**src/rtl/s27_bist_driver.sv**
```systemverilog
// s27_bist_driver: built-in self-test driver for the s27 sequential core.
//
// Drives the core's primary inputs G0..G3 from a 4-bit LFSR (x^4+x^3+1), holds
// the core in reset for RST_CYCLES cycles, then applies NUM_PATTERNS patterns
// while compacting the core's G17 response into an 8-bit MISR
// (x^8+x^4+x^3+x^2+1). The final MISR is compared with GOLDEN_SIG.
//
// Ports:
//   clk_net        in   clock, rising edge
//   reset_net      in   synchronous active-high reset
//   start          in   one-cycle run request (ignored while busy)
//   g17_in         in   G17 response from the core
//   g0_out..g3_out out  core inputs G0..G3 (LFSR bits 0..3)
//   cut_reset_out  out  active-high reset to the core
//   busy           out  run in progress (RESET_CUT, RUN, COMPARE)
//   done           out  run finished; pass/signature/pattern_count hold
//   pass           out  signature compare result, valid while done
//   signature      out  current MISR contents
//   pattern_count  out  patterns applied in the current run
module s27_bist_driver #(
  parameter int unsigned NUM_PATTERNS = 15,
  parameter logic [3:0]  SEED         = 4'b0001,
  parameter int unsigned RST_CYCLES   = 2,
  parameter logic [7:0]  GOLDEN_SIG   = 8'h00
) (
  input  logic       clk_net,
  input  logic       reset_net,
  input  logic       start,
  input  logic       g17_in,
  output logic       g0_out,
  output logic       g1_out,
  output logic       g2_out,
  output logic       g3_out,
  output logic       cut_reset_out,
  output logic       busy,
  output logic       done,
  output logic       pass,
  output logic [7:0] signature,
  output logic [7:0] pattern_count
);

  typedef enum logic [2:0] {
    StIdle,
    StResetCut,
    StRun,
    StCompare,
    StDone
  } state_e;

  localparam logic [3:0] RstLast = 4'(RST_CYCLES - 1);
  localparam logic [7:0] PatLast = 8'(NUM_PATTERNS - 1);

  state_e     r_state;
  logic [3:0] r_lfsr;
  logic [7:0] r_misr;
  logic [7:0] r_cnt;
  logic [3:0] r_rst_cnt;
  logic       r_pass;

  state_e     w_state_next;
  logic [3:0] w_lfsr_next;
  logic [7:0] w_misr_next;
  logic [7:0] w_cnt_next;
  logic [3:0] w_rst_cnt_next;
  logic       w_pass_next;

  always_comb begin
    w_state_next   = r_state;
    w_lfsr_next    = r_lfsr;
    w_misr_next    = r_misr;
    w_cnt_next     = r_cnt;
    w_rst_cnt_next = r_rst_cnt;
    w_pass_next    = r_pass;

    unique case (r_state)
      StIdle, StDone: begin
        // Fresh init on start; from DONE this also clears the old result.
        if (start) begin
          w_state_next   = StResetCut;
          w_lfsr_next    = SEED;
          w_misr_next    = 8'h00;
          w_cnt_next     = 8'h00;
          w_rst_cnt_next = 4'h0;
          w_pass_next    = 1'b0;
        end
      end
      StResetCut: begin
        w_rst_cnt_next = r_rst_cnt + 4'h1;
        if (r_rst_cnt == RstLast) begin
          w_state_next = StRun;
        end
      end
      StRun: begin
        // g17_in here is the response to the pattern currently on r_lfsr.
        w_misr_next = {r_misr[6:0], 1'b0} ^ (r_misr[7] ? 8'h1D : 8'h00) ^ {7'b0, g17_in};
        w_lfsr_next = {r_lfsr[2:0], r_lfsr[3] ^ r_lfsr[2]};
        if (r_cnt != 8'hFF) begin
          w_cnt_next = r_cnt + 8'h01;
        end
        if (r_cnt == PatLast) begin
          w_state_next = StCompare;
        end
      end
      StCompare: begin
        w_pass_next  = (r_misr == GOLDEN_SIG);
        w_state_next = StDone;
      end
      default: begin
        w_state_next = StIdle;
      end
    endcase
  end

  always_ff @(posedge clk_net) begin
    if (reset_net) begin
      r_state   <= StIdle;
      r_lfsr    <= SEED;
      r_misr    <= 8'h00;
      r_cnt     <= 8'h00;
      r_rst_cnt <= 4'h0;
      r_pass    <= 1'b0;
    end else begin
      r_state   <= w_state_next;
      r_lfsr    <= w_lfsr_next;
      r_misr    <= w_misr_next;
      r_cnt     <= w_cnt_next;
      r_rst_cnt <= w_rst_cnt_next;
      r_pass    <= w_pass_next;
    end
  end

  assign g0_out        = r_lfsr[0];
  assign g1_out        = r_lfsr[1];
  assign g2_out        = r_lfsr[2];
  assign g3_out        = r_lfsr[3];
  assign cut_reset_out = (r_state == StResetCut);
  assign busy          = (r_state == StResetCut) || (r_state == StRun) ||
                         (r_state == StCompare);
  assign done          = (r_state == StDone);
  assign pass          = r_pass;
  assign signature     = r_misr;
  assign pattern_count = r_cnt;

endmodule

```
**config.mk**
```make
export PLATFORM = ihp-sg13g2
export DESIGN_NAME = s27_bist_driver
export DESIGN_NICKNAME = d
export VERILOG_FILES = /design/src/rtl/s27_bist_driver.sv
export SDC_FILE = /design/constraint.sdc
export NUM_CORES = 1
export LEC_CHECK = 0
export BUFFER_PORTS_ARGS = -buffer_cell sg13g2_buf_2
export CORE_MARGIN = 20
export CORE_UTILIZATION = 35
export CTS_CLUSTER_DIAMETER = 30
export DETAILED_ROUTE_END_ITERATION = 10
export MAX_ROUTING_LAYER = Metal4
export SKIP_CTS_REPAIR_TIMING = 1
export SYNTH_ARGS = -nofsm -noshare
export SYNTH_HDL_FRONTEND = slang
export SYNTH_SLANG_ARGS = --single-unit
```
**constraint.sdc**
```tcl
create_clock -name clk_net -period 1.4 [get_ports clk_net]
set_input_delay 0.28 -clock clk_net [delete_from_list [all_inputs] [get_ports clk_net]]
set_output_delay 0.28 -clock clk_net [all_outputs]
set_load 0.1 [all_outputs]
```
==> results.yml, run 1 <==
floorplanning:
  die_w_microns: 127.7
  core-area_sq_um: 7265
  num_io_pins: 28
  die_h_microns: 127.7
  fp-row-count: 22
  n_tap_cell: 0
  die_area_sq_um: 16290
  initial_core_util: 0.3701
power_and_ir_drop:
  p_per_area_nw_per_um2: 669.6
  ir_drop_uv: 3875
  leakagePower_uw: 0.2596
  p_clk_frac: 0.135
  switching_share: 0.3193
  comb_power_share: 0.303
  switching_power_uw: 686.8
  intPower_uw: 1463
  power_frac_seq: 0.562
grt:
  grt_pass1_wl_microns: 7855
  antenna_found_initial: 0
  overflow: 0
  track_usage: 0.06042
  grt_pass1_vias: 1299
  grt_max_degree: 9
yosys:
  postSynthCellCount: 162
  synth_compound_area_frac: 0.1618
  avgSynthCellArea_sq_um: 16.60
  synth-simple-area-share: 0.2403
  yosys_warnings: 1
  synth_comb_area_leader: "simple AND/OR/NAND/NOR gates"
  seq_area_frac_synth: 0.5102
  ys_ff_latch: 28
  synth-xor-area-share: 0.03779
  synthMuxAreaShare: 0
  syn_area_sq_um: 2689
  ys_types: 30
clocking:
  cts_buffers: 5
  cts_max_path_buffers: 2
  h-tree-depth: 2
  cts_sinks: 28
  clk_pin_slew_ns: 0.05
  cts_root_buf: "buf_4"
  cts_tree: "done"
  clkLatencyLatePin_ns: 0.19
sta:
  worst_slack_ns: 0.1464
  fmax_ghz: 0.7977
  drv_fanout: 0
  fin_skew_ns: 0.002098
  tns_ns: 0
  worstMarginPinSlew_ns: 0.3072
  finalMaxSlewViolations: 0
  period_needed_ns: 1.254
  setup_viol: 0
  slew-limit-headroom: 0.8775
  rsz0062_at_grt: "false"
  min_period_over_period: 0.8954
  hold_violations: 0
placed_design:
  gp_congestion: 0.6222
  dp_hpwl_microns: 3754
  preCtsSetupSlack_ns: 0.2395
  port_buffers: 27
detailed_routing:
  wl_metal3_microns: 2140
  wl_per_cell_microns: 21.48
  drtIter0Drc: 59
  drt-metal2-wl_microns: 2629
  route.detailed.drc: 0
  totalWireLength_microns: 4832
  via_per_inst: 5.693
  first_pass_iters: 5
  dr.max_layer_used: "Metal4"
  vias: 1281
  wl_metal4_microns: 63
  postRouteAntennaNets: 0
worst_setup_path:
  critPathRequiredTime_ns: 1.12
  crit_fanout: 7
  cp-start-kind: "flop"
  critPathKind: "reg -> out"
  cp-end-kind: "output port"
  arrival_ns: 0.97
finish:
  fin_nets: 231
  layout-area-overhead-vs-synth_pct: 19.43
  final_util: 0.4421
  drive_gt1_frac: 0.1600
  n_antenna_cell: 0
flow_run:
  timing.max_cap.violations: 0
outcome:
  status: "completed"
worst_hold_path:
  hp-class: "in -> reg"
[worst max-delay path, cell delays in order, from the launching register on]
cell and delay (ns):
dfrbpq_1 0.24, nor2_1 0.19, and2_1 0.13, buf_2 0.21
[stage by stage]
stage / cell area [sq um] / total power (uW) / cells / hold WS [ns]
5_1_grt: 3211 / 2259 / 225 / 0.2635
2_1_floorplan: 2889 / 1756 / 189 / 0.2849
3_3_place_gp: 3139 / 1872 / 220 / 0.3014
3_5_place_dp: 3139 / 1875 / 220 / 0.3058
4_1_cts: 3211 / 2169 / 225 / 0.2543
6_report: 3211 / 2151 / 225 / 0.2641
[power groups by stage]
stage	Clock [uW]	Combinational, uW	Sequential [uW]
2_1_floorplan	0	432	1320
3_3_place_gp	0	648	1220
3_5_place_dp	0	650	1220
4_1_cts	308	653	1210
5_1_grt	337	707	1210
6_report	291	651	1210
[sequential cells by signal (all words and copies together), names as in the netlist]
name           cells
r_lfsr             4
signature          8
r_state            3
r_rst_cnt          4
pattern_count      8
pass               1
[cells in the mapped netlist (all sizes together)]
| cell type | count | area (sq um) |
|---|---|---|
| a21o | 1 | 12.70 |
| a21oi | 17 | 154.2 |
| a221oi | 3 | 43.55 |
| a22oi | 14 | 151.9 |
| and2 | 2 | 18.14 |
| and3 | 2 | 25.40 |
| and4 | 2 | 29.03 |
| buf | 9 | 88.91 |
| dfrbpq | 28 | 1372 |
| inv | 7 | 38.10 |
| nand2 | 9 | 65.32 |
| nand2b | 4 | 41.73 |
| nand3 | 4 | 36.29 |
| nand3b | 5 | 63.50 |
| nand4 | 2 | 21.77 |
| nor2 | 17 | 127.0 |
| nor2b | 2 | 18.14 |
| nor3 | 8 | 72.58 |
| nor4 | 5 | 65.32 |
| o21ai | 8 | 72.58 |
| or2 | 2 | 18.14 |
| or4 | 3 | 43.55 |
| tiehi | 1 | 7.258 |
| xnor2 | 2 | 29.03 |
| xor2 | 5 | 72.58 |
[path summary, 6_finish.rpt]
| path | start | end | slack [ns] | cells after the start |
|---|---|---|---|---|
| worst min register to register | pass | pass | 0.31 | 2 |
| worst min-delay path | reset_net | pattern_count[7] | 0.26 | 2 |
| worst max register to register | pattern_count[2] | pattern_count[2] | 0.19 | 4 |
| worst max-delay path | r_state[1] | done | 0.15 | 3 |
[final cells by class]
type / count / area (sq um)
Clock buffer: 5 / 72.58
Fill cell: 471 / 4053
Inverter: 7 / 38.10
Multi-Input combinational cell: 117 / 1187
Sequential cell: 28 / 1372
Tie cell: 28 / 203.2
Timing Repair Buffer: 40 / 339.3
[routing by layer]
metal   up-vias  global-route usage
Metal1      708                   -
Metal3       12             0.06908
Metal2      561              0.1094
Metal5        -                   -
Metal4        0                   0
[cell families (layout without fill, tap and decap cells)]
family | after synthesis | in the layout
compound gates | 43 | 43
xor+xnor | 7 | 7
buf+inv | 16 | 52
flops | 28 | 28
other cells | 1 | 28
simple gates | 67 | 67
[cell usage in the layout, fill, tap and decap left out, types with 3 or more instances in the layout]
cell type	instances
buf_2	27
xor2_1	5
nand3b_1	5
nor4_1	4
or4_1	3
nor2_1	15
nor3_1	8
a21oi_1	17
nand2b_1	3
buf_4	5
buf_1	13
nand2_1	9
o21ai_1	8
a221oi_1	3
nand3_1	4
a22oi_1	14
inv_1	7
dfrbpq_1	28
tiehi	28
Note: power is estimated with default switching activity, not from simulation.
==> inputs of run 2 (changes only) <==
- CORE_UTILIZATION: 35 -> 55
- PLACE_DENSITY: not set -> 0.8
- TNS_END_PERCENT: not set -> 10
==> results.yml, run 2 (synthesis results as in run 1) <==
worst_setup_path:
  critPathKind: "reg -> out"
  r2r_cells: 4
  max_stage_delay_ns: 0.25
  arrival_ns: 0.97
  cp-end-kind: "output port"
  cp-start-kind: "flop"
  timing.rr.end: "pattern_count[6]"
  rr_startpoint: "pattern_count[2]"
  critPathRequiredTime_ns: 1.12
  regToRegSetupSlack_ns: 0.21
  crit_chain: "buf_1, nor2_2, buf_2"
  cp_slowest_cell: "buf_2"
  crit_fanout: 8
sta:
  slew-limit-headroom: 0.8810
  min_period_over_period: 0.8936
  fin_skew_ns: 0.002174
  worstMarginPinSlew_ns: 0.2984
  rsz0062_at_grt: "false"
  drv_fanout: 0
  fmax_ghz: 0.7994
  period_needed_ns: 1.251
  setup_viol: 0
  finalMaxSlewViolations: 0
  hold_violations: 0
  tns_ns: 0
floorplanning:
  n_tap_cell: 0
  fp-row-count: 17
  num_io_pins: 28
  initial_core_util: 0.6012
  core-area_sq_um: 4473
  die_area_sq_um: 12080
  die_h_microns: 109.9
  die_w_microns: 109.9
detailed_routing:
  postRouteAntennaNets: 0
  wl_metal4_microns: 159
  totalWireLength_microns: 4898
  route.detailed.drc: 0
  vias: 1343
  first_pass_iters: 4
  wl_metal3_microns: 1990
  wl_per_cell_microns: 21.77
  via_per_inst: 5.969
  drtIter0Drc: 85
  drt-metal2-wl_microns: 2749
finish:
  final_util: 0.7181
  fin_nets: 231
  layoutNonFillerInstCount: 225
  drive_gt1_frac: 0.1600
  final_cell_mix: "28 x dfrbpq_1, 28 x tiehi, 27 x buf_2"
  design_area_sq_um: 3211
  n_antenna_cell: 0
  layout-area-overhead-vs-synth_pct: 19.43
grt:
  track_usage: 0.07930
  grt_pass1_vias: 1310
  overflow: 0
  grt_pass1_wl_microns: 7884
  grt_max_degree: 9
  antenna_found_initial: 0
clocking:
  cts_max_path_buffers: 2
  clkLatencyLatePin_ns: 0.20
  cts_tree: "done"
  h-tree-depth: 2
  cts_buffers: 5
  cts_sinks: 28
  cts_root_buf: "buf_4"
  clk_pin_slew_ns: 0.05
worst_hold_path:
  worstHoldPathCells: 2
  worstHoldStart: "reset_net"
  hp-class: "in -> reg"
  worstHoldEndpoint: "pattern_count[7]"
power_and_ir_drop:
  p_clk_frac: 0.137
  power_frac_seq: 0.557
  intPower_uw: 1466
  leakagePower_uw: 0.09230
  ir_drop_uv: 5019
  switching_share: 0.3236
  p_per_area_nw_per_um2: 674.8
  comb_power_share: 0.306
  switching_power_uw: 701.4
placed_design:
  dpl.cell_count: 220
  dpl_cell_area_sq_um: 3139
  dp_hpwl_microns: 3822
  gp_congestion: 0.6147
  port_buffers: 27
flow_run:
  timing.max_cap.violations: 0
outcome:
  status: "completed"
## run 2: power by group through the flow
stage               registers (uW)  clock network, uW  logic, uW
detailed placement            1220                  0        655
global route                  1210                327        711
CTS                           1210                305        660
global placement              1220                  0        647
floorplan                     1320                  0        432
finish                        1210                296        664
## run 2: worst max path at each step
stage                      from               end  slack, ns  cells after the start
3_5_place_dp   pattern_count[1]  pattern_count[6]       0.25                      4
5_1_grt              r_state[1]     cut_reset_out       0.08                      3
4_1_cts              r_state[0]     cut_reset_out       0.15                      3
3_3_place_gp              start      signature[5]       0.30                      6
6_report             r_state[1]     cut_reset_out       0.15                      3
2_1_floorplan  pattern_count[0]  pattern_count[6]       0.05                      4
## run 2: critical path: cells and delay by family, from the launching register on
family	cells	cell delay, ns
and+or+nand+nor	1	0.14
buffers and inverters	2	0.41
DFF	1	0.22
## run 2: final cells by class
class                   count  area [sq um]
clock buffers               5         72.58
fillers                   221          1261
inverters                   7         38.10
multi-input cells         117          1187
flip-flops and latches     28          1372
tie cells                  28         203.2
repair buffers             40         339.3
## run 2: routing by layer
| layer | vias up | share of wire | global-route usage |
|---|---|---|---|
| Metal5 | - | 0 | - |
| Metal4 | 0 | 0.032 | 0 |
| Metal3 | 24 | 0.41 | 0.08242 |
| Metal2 | 613 | 0.56 | 0.1544 |
| Metal1 | 706 | - | - |
## run 2: metrics by stage
stage          worst slack, ns  hold slack (ns)  total power (uW)
4_1_cts                 0.1489           0.2421              2170
6_report                0.1490           0.2500              2167
5_1_grt                0.08003           0.2486              2250
3_5_place_dp            0.2480           0.3120              1876
3_3_place_gp            0.3000           0.3048              1865
2_1_floorplan          0.04973           0.2849              1756
